`config.mk`:
```
export PLATFORM = asap7
export DESIGN_NAME = execute_stage
export DESIGN_NICKNAME = d
export VERILOG_FILES = /design/src/rtl/execute_stage.sv
export SDC_FILE = /design/constraint.sdc
export NUM_CORES = 1
export LEC_CHECK = 0
export BUFFER_PORTS_ARGS = -buffer_cell BUFx2_ASAP7_75t_R
export CORE_AREA = 1 1 13.4 25.8
export CORNER = BC
export CTS_CLUSTER_SIZE = 16
export DETAILED_ROUTE_END_ITERATION = 10
export DIE_AREA = 0 0 14.4 26.8
export PLACE_DENSITY = 0.73
export SLEW_MARGIN = 15
export SYNTH_ARGS = -nofsm -noshare
export SYNTH_HDL_FRONTEND = slang
export SYNTH_SLANG_ARGS = --single-unit
export TNS_END_PERCENT = 5
```
`constraint.sdc`:
```
# times in ps, capacitances in fF
create_clock -name clk -period 440 [get_ports clk]
set_input_delay 88 -clock clk [delete_from_list [all_inputs] [get_ports clk]]
set_output_delay 88 -clock clk [all_outputs]
set_load 0.5 [all_outputs]
```
`src/rtl/execute_stage.sv`:
```
// execute_stage: EX/MEM boundary with single-cycle ADD/SUB/AND and iterative shift-add MUL.
module execute_stage #(
  parameter int DATA_W = 16,
  parameter int ADDR_W = 4
) (
  input  logic              clk,
  input  logic              reset,
  input  logic              RegWriteE,
  input  logic              MemWriteE,
  input  logic [1:0]        alufuncE,
  input  logic [DATA_W-1:0] srcdataE1,
  input  logic [DATA_W-1:0] srcdataE2,
  input  logic [ADDR_W-1:0] destaddE,
  output logic              stallE,
  output logic              RegWriteM,
  output logic              MemWriteM,
  output logic [DATA_W-1:0] aluresultM,
  output logic [DATA_W-1:0] writedataM,
  output logic [ADDR_W-1:0] destaddM,
  output logic              zeroM,
  output logic              carryM
);
  localparam int CW = $clog2(DATA_W);
  localparam logic IDLE = 1'b0;
  localparam logic BUSY = 1'b1;
  logic              state_q, state_d;
  logic [CW-1:0]     cnt_q, cnt_d;
  logic [DATA_W-1:0] mcand_q, mcand_d, mplier_q, mplier_d, acc_q, acc_d;
  logic              rw_q, rw_d, mw_q, mw_d;
  logic [DATA_W-1:0] wd_q, wd_d;
  logic [ADDR_W-1:0] dst_q, dst_d;
  logic              rwm_q, rwm_d, mwm_q, mwm_d, zero_q, zero_d, carry_q, carry_d;
  logic [DATA_W-1:0] res_q, res_d, wdm_q, wdm_d;
  logic [ADDR_W-1:0] dstm_q, dstm_d;
  logic              valid, start, busy, done, pass;
  logic [DATA_W:0]   sum;
  logic [DATA_W-1:0] diff, alu_r, acc_nx;
  logic              alu_c;
  assign valid  = RegWriteE | MemWriteE;
  assign busy   = state_q == BUSY;
  assign start  = !busy && valid && alufuncE == 2'b11;
  assign done   = busy && cnt_q == CW'(DATA_W - 1);
  assign pass   = !busy && !start;
  assign stallE = !reset && (start || (busy && !done));
  assign sum    = {1'b0, srcdataE1} + {1'b0, srcdataE2};
  assign diff   = srcdataE1 - srcdataE2;
  assign acc_nx = acc_q + (mplier_q[0] ? mcand_q : '0);
  // a MUL opcode reaching this path is always a bubble, so it yields zero
  always_comb begin
    alu_r = alufuncE == 2'b00 ? sum[DATA_W-1:0] :
            alufuncE == 2'b01 ? diff :
            alufuncE == 2'b10 ? (srcdataE1 & srcdataE2) : '0;
    alu_c = alufuncE == 2'b00 ? sum[DATA_W] :
            alufuncE == 2'b01 ? (srcdataE1 < srcdataE2) : 1'b0;
  end
  always_comb begin
    state_d  = start ? BUSY : done ? IDLE : state_q;
    cnt_d    = start ? '0 : busy ? cnt_q + CW'(1) : cnt_q;
    mcand_d  = start ? srcdataE1 : busy ? mcand_q << 1 : mcand_q;
    mplier_d = start ? srcdataE2 : busy ? mplier_q >> 1 : mplier_q;
    acc_d    = start ? '0 : busy ? acc_nx : acc_q;
    rw_d     = start ? RegWriteE : rw_q;
    mw_d     = start ? MemWriteE : mw_q;
    wd_d     = start ? srcdataE2 : wd_q;
    dst_d    = start ? destaddE : dst_q;
    rwm_d    = done ? rw_q : pass & RegWriteE;
    mwm_d    = done ? mw_q : pass & MemWriteE;
    res_d    = done ? acc_nx : pass ? alu_r : '0;
    wdm_d    = done ? wd_q : pass ? srcdataE2 : '0;
    dstm_d   = done ? dst_q : pass ? destaddE : '0;
    zero_d   = done ? acc_nx == '0 : pass & (alu_r == '0);
    carry_d  = pass & alu_c;
  end
  always_ff @(posedge clk or posedge reset) begin
    if (reset) begin
      state_q  <= IDLE;
      cnt_q    <= '0;
      mcand_q  <= '0;
      mplier_q <= '0;
      acc_q    <= '0;
      rw_q     <= 1'b0;
      mw_q     <= 1'b0;
      wd_q     <= '0;
      dst_q    <= '0;
      rwm_q    <= 1'b0;
      mwm_q    <= 1'b0;
      res_q    <= '0;
      wdm_q    <= '0;
      dstm_q   <= '0;
      zero_q   <= 1'b0;
      carry_q  <= 1'b0;
    end else begin
      state_q  <= state_d;
      cnt_q    <= cnt_d;
      mcand_q  <= mcand_d;
      mplier_q <= mplier_d;
      acc_q    <= acc_d;
      rw_q     <= rw_d;
      mw_q     <= mw_d;
      wd_q     <= wd_d;
      dst_q    <= dst_d;
      rwm_q    <= rwm_d;
      mwm_q    <= mwm_d;
      res_q    <= res_d;
      wdm_q    <= wdm_d;
      dstm_q   <= dstm_d;
      zero_q   <= zero_d;
      carry_q  <= carry_d;
    end
  end
  assign RegWriteM  = rwm_q;
  assign MemWriteM  = mwm_q;
  assign aluresultM = res_q;
  assign writedataM = wdm_q;
  assign destaddM   = dstm_q;
  assign zeroM      = zero_q;
  assign carryM     = carry_q;
endmodule
```
* Word-level counts from Yosys, hierarchy flattened *
Index checks and enable logic that the tools add are counted.

word-level totals
  register bits after elaboration = 115
  logic and storage cells = 72

operators by class
  add/sub/neg operators = 4
  magnitude comparators = 1
  eq/ne operators = 4
  mux-type cells = 25
  bitwise gates (word level) = 6
  reduce and logical (&&, ||, !) cells = 16

operators by type and width
  kind                   number
  $mux W16               14
  $logic_not A16 Y1      2
  $add A16 B16 Y17       1
  $add A16 B16 Y16       1
  $and A16 B16 Y16       1
  $lt A16 B16 Y1         1
  $mux W4                4
  $sub A16 B16 Y16       1
  $mux W1                7
  $logic_and A1 B1 Y1    6
  $add A4 B1 Y4 const B  1
  $and A1 B1 Y1          4
  $eq A2 B2 Y1 const B   2
  $eq A4 B4 Y1 const B   1
  $logic_not A1 Y1       4
  $reduce_bool A2 Y1     2
  $eq A2 B1 Y1 const B   1
  $logic_not A2 Y1       1
  $logic_or A1 B1 Y1     1
  $or A1 B1 Y1           1

* Longest topological paths before layout *
Gate-level depths: netlist of the first run.

  depth in word-level cells = 7
  mapped depth = 17

* Worst setup path after synthesis of the first run *
Ideal clock, no wire load.

  kind = input to output
  start point = in reset
  end point = out stallE
  arrival time = 373.8 ps
  data required time = 352.0 ps
  path slack = -21.8 ps
  stages = 2
  buffers on the path = 0
  cell sequence = INVx1 AND2x2

between the ends
  cells in the longest elaborated chain, start to end = 2

RTL lines
  item                               line  source
  from (decl)                        7     input logic reset,
  $logic_not A1 Y1 (no source line)  --
  $logic_and A1 B1 Y1                44    assign stallE = !reset && (start || (busy && !done));
  to (decl)                          14    output logic stallE,

No other way between the ends.

* Worst setup path in the final report of the first run *
  start point = reg mplier_q[0]
  end point = reg zero_q (netlist: zeroM)

between the ends
  cells in the longest elaborated chain, start to end = 4

RTL lines
  item                    line  source
  from (decl)             28    logic [DATA_W-1:0] mcand_q, mcand_d, mplier_q, mplier_d, acc_q, acc_d;
  from (signal assigned)  96    mplier_q <= mplier_d;
  $mux W16                47    assign acc_nx = acc_q + (mplier_q[0] ? mcand_q : '0);
  $add A16 B16 Y16        47
  $logic_not A16 Y1       71    zero_d = done ? acc_nx == '0 : pass & (alu_r == '0);
  $mux W1                 71
  net zero_d              32    logic rwm_q, rwm_d, mwm_q, mwm_d, zero_q, zero_d, carry_q, carry_d;
  to (signal assigned)    107   zero_q <= zero_d;
  to (decl)               32

The timed path passes the listed nets, and every way through them passes these cells.
A chain may end at the register's enable or synchronous reset.

==> flow_metrics.tcl, run 1 <==
set metrics [dict create \
    min_period_over_period_pct 98.04 \
    ys.flop_type "DFFASRHQNx1" \
    max_freq_mhz 2318 \
    die_area_um2 385.9 \
    drc 0 \
    clkSinkCount 115 \
    crit_path_end_kind "flip-flop" \
    hold_path_class "flip-flop to flip-flop" \
    startpoint_type "flip-flop" \
    grt_pass1_wl_mm 4.218 \
    drv_cap 0 \
    drt_wl_total_mm 2.708 \
    cts.clk_slew.worst_paths_ps 10 \
    cts_made_buffers 17 \
    cts_tree "done" \
    dp_hpwl_mm 1.985 \
    place_congestion 0.5401 \
    fin_cells 1245 \
    synth_top_area_share_pct 36.37 \
    viasPerCell 7.040 \
    wl_m4_um 221 \
    coreArea_um2 303.8 \
    htreeDepth 4 \
    outcome "completed" \
    synth_area_leader_cell "DFFASRHQNx1" \
    power_density_mw_per_mm2 15120 \
    drive_gt1_share_pct 32.93 \
    fin_ws_ps 8.632 \
    die_x_um 14.40 \
    die_h_um 26.80 \
    syn-mean-instance-area_um2 0.1357 \
    io_buffer_count 82 \
    ys_types 40 \
    ys_warn_count 1 \
    synth_seq_area_share_pct 36.37 \
    gr-total-overflow 0 \
    timing.slew.headroom_pct 34.68 \
    drt_iter0_markers 162 \
    worstSetupPathType "flip-flop to flip-flop" \
    p_leak_nw 73.61 \
    layout_common_cells "INVx1, DFFASRHQNx1, TIEHIx1, BUFx2" \
    synth.cell_area_um2 119.8 \
    pre_cts_slack_ps 10.03 \
    nNetsFinal 1096 \
    slew_viol_final 0 \
    dp.cells 1211 \
    drt_pass1_iterations 4 \
    setup_viol_count_final 0 \
    required_ps 482 \
    grt_use_total_pct 8.537 \
    cts-root-buf "BUFx8" \
    antenna_left 0 \
    m3_length_mm 1.603 \
    hold_violations 0 \
    worstMarginPinSlew_ps 209.0 \
    clk_latency_ps 61 \
    synth_seq_cells 115 \
    holdBufCountCts 0 \
    first_global_vias 8099 \
    vias 8765 \
    multiInputGateArea_um2 65.62 \
    fill_cells 1525 \
    grt_max_degree 116 \
    wl_per_cell_um 2.175 \
    syn_inst 883 \
    wl_m2_um 794 \
    fin_crit_ps 431.4 \
    fin_tns_setup_ps 0 \
    ir_drop_uv 4466 \
    num_io_pins 83 \
    async_reset_ff_share_pct 100.0 \
    skew_ps 4.981 \
    num_rows 91 \
    crit_arrival_ps 473 \
    syn2layout_area_growth_pct 16.75 \
    critPathMaxFanout 7 \
    diodes 0 \
    layout.area.seq_um2 43.59 \
    cts.path.max_buffers 2 \
    final_common_cell "INVx1" \
    synth_area_leaders "DFFASRHQNx1, XNOR2x2, INVx1, AO221x1, OAI22x1" \
    initial_core_util_pct 39.45 \
]
-- per-layer routing --
layer	global-route usage [%]	up-vias	share of wire [%]
M1	-	3290	-
M4	2.099	78	8.2
M7	0	-	0
M5	2.888	0	3.2
M6	0	0	0
M3	20.66	494	59
M2	15.22	4903	29
-- report_power, final --
part | switching [mW] | internal (mW)
combinational | 0.444 | 0.398
clock | 0.210 | 0.413
sequential | 0.115 | 0.536
total | 0.769 | 1.35
-- synth_stat cells, types with 2 or more instances --
cell         count
AOI211x1         3
OR3x1           43
AOI22x1          3
AOI21x1          8
DFFASRHQNx1    115
OA33x2           2
NAND2x1         38
AO221x1         37
AND2x2          34
BUFx3            3
AND4x1          10
AND5x1           6
OR4x1            6
BUFx2           61
XNOR2x2         49
OA21x2          35
FAx1             4
OA211x2         15
AND3x1          43
OAI21x1         26
MAJx2           27
OR2x2           28
AO32x1          23
OA31x2           2
OA22x2           3
OAI22x1         31
XOR2x2           9
INVx1          125
AO21x1          50
AO31x2           4
BUFx6f           3
NOR2x1          24
AO22x1           4
AO211x2          3
-- stage by stage --
step	cell area [um2]	power [mW]	util, %	hold WS, ps
6_report	139.9	2.116	46.05	36.60
4_1_cts	139.7	2.118	45.97	37.05
3_3_place_gp	132.6	1.483	43.64	40.25
3_5_place_dp	132.6	1.491	43.64	40.36
2_1_floorplan	124.8	1.374	-	38.81
5_1_grt	139.9	2.179	46.05	37.98
-- critical path, stage by stage (launching register included) --
cell         delay, ps
DFFASRHQNx1         57
OR4x1               30
OA211x2             31
NAND2x2             12
FAx1                24
OA21x2              22
OR5x1               31
OA211x2             31
AO22x2              23
AO32x1              20
AND4x1              17
AO221x1             23
AND5x1              17
XOR2x2              28
AND4x1              25
AO31x2              18
-- cell families (layout without fill, tap and decap cells) --
kind of cell               after synthesis  after routing  synth area share, %
AOI/OAI and AO/OA                      250            250                25.66
xor gates and xnor gates                58             58                7.762
adders and majority gates               31             31                3.637
buffers and inverters                  193            259                8.905
DFF                                    115            115                36.37
other                                    1            115              0.03650
and+or+nand+nor                        235            235                17.63
-- registers in the layout (all words and copies together) (netlist names) --
name and flops:
mplier_q 16, wd_q 16, busy 1, dst_q 4
acc_q 16, cnt_q 4, carryM 1, zeroM 1
mw_q 1, destaddM 4, MemWriteM 1, mcand_q 16
rw_q 1, RegWriteM 1, aluresultM 16, writedataM 16
-- worst paths after layout --
kind                                  end         from  slack, ps  cells past startpoint
max in group asynchronous        wd_q[12]        reset        317                      3
min in group asynchronous   aluresultM[1]        reset         55                      3
hold reg to reg            writedataM[12]     wd_q[12]         37                      1
setup reg to reg                    zeroM  mplier_q[0]          9                     15
hold / removal             writedataM[12]     wd_q[12]         37                      1
setup / recovery                    zeroM  mplier_q[0]          9                     15
-- repair_timing --
item / 4_1_cts / 5_1_grt
resized for setup: 0 / 3
setup endpoints to repair: 0 / 1
setup buffers: 0 / 2
-- area by class of cell --
type	instances	share of cell area (%)
Tie cell	115	3.595
Inverter	126	3.960
Multi-Input combinational cell	574	46.90
Sequential cell	115	31.16
Clock inverter	10	0.6252
Clock buffer	22	4.428
Tap cell	182	3.793
Timing Repair Buffer	101	5.543
(Power assumes the default switching activity.)
==> run 2: changes to the inputs <==
ABC_AREA = 1   (was default)
CORE_AREA = 1 1 13.7 26.5   (was 1 1 13.4 25.8)
DIE_AREA = 0 0 14.7 27.5   (was 0 0 14.4 26.8)
TNS_END_PERCENT = default   (was 5)
==> run 2 against run 1 <==
Area after synthesis is 5.9% higher. Via count is 6.5% higher. Sequential share of layout area is 1.7 points lower. Critical path type unchanged. Largest cell class unchanged.
==> flow_metrics.tcl, run 2 <==
set metrics [dict create \
    timing.slew.headroom_pct 39.32 \
    setup_viol_count_final 0 \
    power_density_mw_per_mm2 14230 \
    hold-worst-slack_ps 38.83 \
    hold_violations 0 \
    fin_crit_ps 348.5 \
    postCtsResizedCells 0 \
    finalPower_mw 2.108 \
    drt_iter0_markers 207 \
    reg2reg_depth 16 \
    startpoint_type "flip-flop" \
    holdBufCountCts 0 \
    syn-mean-instance-area_um2 0.1234 \
    rsz0062_at_grt "false" \
    clk_latency_ps 60 \
    wl_m2_um 959 \
    outcome "completed" \
    final_common_cell "INVx1" \
    maxUsedRoutingLayer "M5" \
    gr-total-overflow 0 \
    layout_common_cells "INVx1, NOR2x1, DFFASRHQNx1, TIEHIx1, NAND2x1" \
    synth_seq_area_share_pct 34.36 \
    cts.path.max_buffers 2 \
    die_area_um2 404.3 \
    cts_setup_buffers 0 \
    dp_hpwl_mm 2.243 \
    viasPerCell 6.600 \
    ys_top_cells_by_count "INVx1, NOR2x1, DFFASRHQNx1, NAND2x1, OAI21x1" \
    wl_m4_um 296 \
    synth-adder-area-share_pct 1.368 \
    initial_core_util_pct 39.56 \
    ys_warn_count 1 \
    critPathMaxFanout 10 \
    cts_tree "done" \
    synth_seq_cells 115 \
    synth_simple_gate_area_share_pct 22.81 \
    antenna_left 0 \
    vias 9333 \
    clkSinkCount 115 \
    fin_tns_setup_ps 0 \
    synth_area_leader_cell "DFFASRHQNx1" \
    async_reset_ff_share_pct 100.0 \
    num_rows 94 \
    dp.cells 1382 \
    hold_depth 2 \
    num_io_pins 83 \
    worstSetupPathType "flip-flop to flip-flop" \
    grt_max_degree 116 \
    m3_length_mm 1.500 \
    ir_drop_uv 4197 \
    synth_top_area_share_pct 34.36 \
    skew_ps 7.006 \
    stdcell_area_um2 148.2 \
    die_h_um 27.50 \
    drv_cap 0 \
    max_freq_mhz 2869 \
    ys_types 37 \
    synth_comb_area_leader "compound AO/OA/AOI/OAI gates" \
    slew_viol_final 0 \
    io_buffer_count 82 \
    ys.flop_type "DFFASRHQNx1" \
    htreeDepth 4 \
    crit_path_end_kind "flip-flop" \
    worstMarginPinSlew_ps 194.2 \
    cts-root-buf "BUFx8" \
    wl_per_cell_um 2.000 \
    cts.clk_slew.worst_paths_ps 11 \
    min_period_over_period_pct 79.20 \
    place_congestion 0.5855 \
    first_global_vias 8796 \
    crit_arrival_ps 390 \
    coreArea_um2 320.7 \
    synth.cell_area_um2 126.9 \
    drt_pass1_iterations 4 \
    postPlaceCellArea_um2 141.1 \
    synthXorXnorAreaFrac_pct 5.447 \
    nNetsFinal 1259 \
    synth_area_leaders "DFFASRHQNx1, NOR2x1, INVx1, NAND2x1, OAI21x1" \
    drive_gt1_share_pct 20.72 \
    drc 0 \
    hold_path_class "input pin to flip-flop" \
    grt_pass1_wl_mm 4.477 \
    synth_compound_area_share_pct 25.49 \
    die_x_um 14.70 \
    syn_inst 1028 \
    cts_made_buffers 17 \
    p_leak_nw 74.21 \
    diodes 0 \
    required_ps 481 \
    fin_cells 1414 \
    drt_wl_total_mm 2.828 \
    grt_use_total_pct 8.744 \
    syn2layout_area_growth_pct 16.79 \
    synth.most_common_cell "INVx1" \
]
## run 2: cell count changes in the layout (fill, tap and decap cells not counted), moves of 34 or more
cell,previous run,this run
OAI21x1,26,67
AND3x1,43,9
NAND2x1,37,106
INVx1,124,218
AOI21x1,8,60
XNOR2x2,49,10
NOR2x1,24,125
OR3x1,43,2
## run 2: path summary, 6_finish.rpt
| path | start | end | slack, ps |
|---|---|---|---|
| max in group asynchronous | reset | wd_q[1] | 312 |
| min in group asynchronous | reset | aluresultM[15] | 65 |
| min reg2reg | acc_q[9] | acc_q[9] | 40 |
| max | mplier_q[0] | zeroM | 91 |
| max reg2reg | mplier_q[0] | zeroM | 91 |
| min | destaddE[0] | destaddM[0] | 39 |
## run 2: metal layers
metal,GRT usage (%),vias up
M2,18.65,5184
M6,0,0
M5,2.162,0
M1,-,3541
M3,18.90,549
M4,2.771,59
M7,0,-
## run 2: cell type report
class / count / area [um2]
inverter: 225 / 9.958
sequential: 115 / 43.59
multi-input combinational: 645 / 69.93
tap: 188 / 5.482
fill: 1528 / 172.5
clock inverter: 10 / 0.8456
tie: 115 / 5.030
timing repair buffer: 94 / 7.144
clock buffer: 22 / 6.197
## run 2: worst max-delay path, stage by stage (launching register included)
cell and delay (ps):
DFFASRHQNx1 81, NOR2x2 28, NAND2x2 16, OAI21x1 11, INVx1 11, OAI21x1 12
FAx1 18, INVx1 15, NAND2x1 18, NOR3x1 19, NOR2x1 15, OAI21x1 12
AO21x1 20, XOR2x2 22, NOR2x1 10, NAND2x1 10, NAND2x2 9
## run 2: report_power, final
group	internal (mW)	switching (mW)	leakage, nW
Combinational	0.352	0.511	55.0
Sequential	0.536	0.0896	12.4
Clock	0.413	0.207	6.80
## run 2: kinds of logic (layout without fill, tap and decap cells)
group / after synthesis / in the layout
xor+xnor: 43 / 43
other cells: 1 / 115
compound gates: 277 / 277
simple gates: 314 / 314
buf+inv: 267 / 351
flops: 115 / 115
fa+ha+maj: 11 / 11
## run 2: through the flow
step / worst slack (ps) / util (%)
final: 91.50 / 46.20
after floorplan: 105.6 / -
after global routing: 79.39 / 46.20
after detailed placement: 80.40 / 44.01
after CTS: 89.71 / 46.20
after global placement: 85.14 / 44.01
==> run 3: changes to the inputs <==
ABC_AREA = 0   (was 1)
CORE_AREA = 1 1 13.4 25.8   (was 1 1 13.7 26.5)
DIE_AREA = 0 0 14.4 26.8   (was 0 0 14.7 27.5)
PLACE_DENSITY = 0.71   (was 0.73)
clock period = 350 ps   (was 440 ps; I/O delays follow)
==> run 3 against run 2 <==
The run now ends with setup timing unresolved. First-iteration DRC count grew 24%. Utilization up 2.0 points. Clock skew decreased by 2.2 ps. Critical path depth down 1. Routed wire length shrank 1.8%. Via count decreased by 4.0%. Count of clock-buffer cells in the layout grew 5. Die area fell by 4.5%. Sequential share of layout area up 0.37 points. Clock power rose by 31%. Worst setup slack worse by 150 ps. Critical path type unchanged. Highest routed layer unchanged.
==> flow_metrics.tcl, run 3 (synthesis results as in run 1) <==
set metrics [dict create \
    outcome "complete, but fails checks" \
    violations "setup timing" \
    dp.cells 1280 \
    gr-total-overflow 0 \
    crit_arrival_ps 456 \
    dp_hpwl_mm 2.096 \
    worstSetupPathType "flip-flop to flip-flop" \
    cts.clk_slew.worst_paths_ps 10 \
    diodes 0 \
    fin_crit_ps 412.4 \
    cts_made_buffers 17 \
    required_ps 393 \
    io_buffer_count 82 \
    antenna_left 0 \
    die_h_um 26.80 \
    viasPerCell 6.817 \
    drt_wl_total_mm 2.778 \
    htreeDepth 4 \
    min_period_over_period_pct 117.8 \
    fin_tns_setup_ps -214.3 \
    power_density_mw_per_mm2 19110 \
    initial_core_util_pct 39.45 \
    slew_viol_final 0 \
    max_freq_mhz 2425 \
    drive_gt1_share_pct 37.01 \
    critPathMaxFanout 6 \
    grt_pass1_wl_mm 4.338 \
    startpoint_type "flip-flop" \
    drc 0 \
    crit_chain "OR4x1 -> OA211x2 -> NAND2x2 -> FAx1 -> OA21x2 -> OR5x1 -> OA211x2 -> AO31x2 -> AO21x1 -> AO21x1 -> AO221x1 -> AND5x1 -> XOR2x2 -> AND4x1 -> AO31x2" \
    cp_top_family "compound AO/OA/AOI/OAI gates" \
    cts-root-buf "BUFx8" \
    grt_use_total_pct 8.874 \
    layout_common_cells "INVx1, DFFASRHQNx1, TIEHIx1, BUFx2, BUFx3" \
    layout.area.seq_um2 43.59 \
    ir_drop_uv 4699 \
    timing.slew.headroom_pct 40.94 \
    first_global_vias 8510 \
    num_io_pins 83 \
    path_buf_inv 0 \
    multiInputGateArea_um2 65.62 \
    drv_cap 0 \
    syn2layout_area_growth_pct 22.12 \
    hold_violations 0 \
    cts.path.max_buffers 2 \
    holdBufCountCts 0 \
    critPathMaxStageDelay_ps 53 \
    die_x_um 14.40 \
    clk_latency_ps 59 \
    worstMarginPinSlew_ps 189.0 \
    finalPower_mw 2.797 \
    nNetsFinal 1165 \
    drt_iter0_markers 256 \
    fill_cells 1546 \
    pre_cts_slack_ps -60.16 \
    crit_path_end_kind "flip-flop" \
    skew_ps 4.762 \
    place_congestion 0.5427 \
    cts_tree "done" \
    fin_ws_ps -62.44 \
    wl_per_cell_um 2.114 \
    crit_slowest_cell "DFFASRHQNx1" \
    final_common_cell "INVx1" \
    die_area_um2 385.9 \
    drt_pass1_iterations 4 \
    setup_viol_count_final 7 \
    grt_max_degree 116 \
    p_leak_nw 80.98 \
    vias 8957 \
    hold_path_class "input pin to flip-flop" \
    coreArea_um2 303.8 \
    clkSinkCount 115 \
    num_rows 91 \
    hold-worst-slack_ps 26.58 \
    rsz0062_at_grt "true" \
    fin_cells 1314 \
]
[run 3: cell types whose count changed in the layout (fill, tap and decap cells not counted), sizes merged, moves of 23 or more]
cell   before  now
AOI21      60    8
NOR2      130   25
XOR2       32    9
NAND2     110   38
OAI21      67   26
OR2         3   28
AND3        9   43
BUF       116  197
INV       235  131
OR3         2   43
XNOR2      11   49
[run 3: per-stage QoR]
stage / util (%) / cell area [um2]
2_1_floorplan: - / 124.9
3_3_place_gp: 45.64 / 138.7
3_5_place_dp: 45.64 / 138.7
4_1_cts: 48.07 / 146.1
5_1_grt: 48.17 / 146.4
6_report: 48.17 / 146.4
[run 3: repair_timing]
item,CTS,global route
endpoints found under the setup margin,6,13
setup buffers,1,1
gates resized for setup,0,5
pin swaps,2,7
[run 3: path summary, 6_finish.rpt]
| path | slack, ps | endpoint | from | depth (start not counted) |
|---|---|---|---|---|
| max | -62 | zeroM | mplier_q[0] | 15 |
| min in group asynchronous | 39 | aluresultM[1] | reset | 3 |
| max reg2reg | -62 | zeroM | mplier_q[0] | 15 |
| max in group asynchronous | 248 | writedataM[12] | reset | 3 |
| min reg2reg | 37 | writedataM[12] | wd_q[12] | 1 |
| min | 27 | dst_q[1] | destaddE[1] | 2 |
[run 3: power by group]
part	switching, mW	total, mW	internal, mW
Sequential	0.139	0.813	0.674
Clock	0.251	0.810	0.559
Combinational	0.585	1.17	0.588
[run 3: layer usage]
| layer | vias up | global-route usage, % | routed length, um |
|---|---|---|---|
| M2 | 4963 | 15.98 | 825 |
| M4 | 79 | 1.845 | 208 |
| M3 | 487 | 21.48 | 1657 |
| M6 | 0 | 0 | 0 |
| M5 | 0 | 3.167 | 87 |
| M7 | - | 0 | 0 |
| M1 | 3428 | - | - |
[run 3: area by class of cell]
cell class	instances	area share [%]
multi-input combinational	574	44.84
clock inverter	5	0.2989
sequential	115	29.79
inverter	126	3.786
tie	115	3.437
timing repair buffer	170	9.524
clock buffer	27	4.702
tap	182	3.626
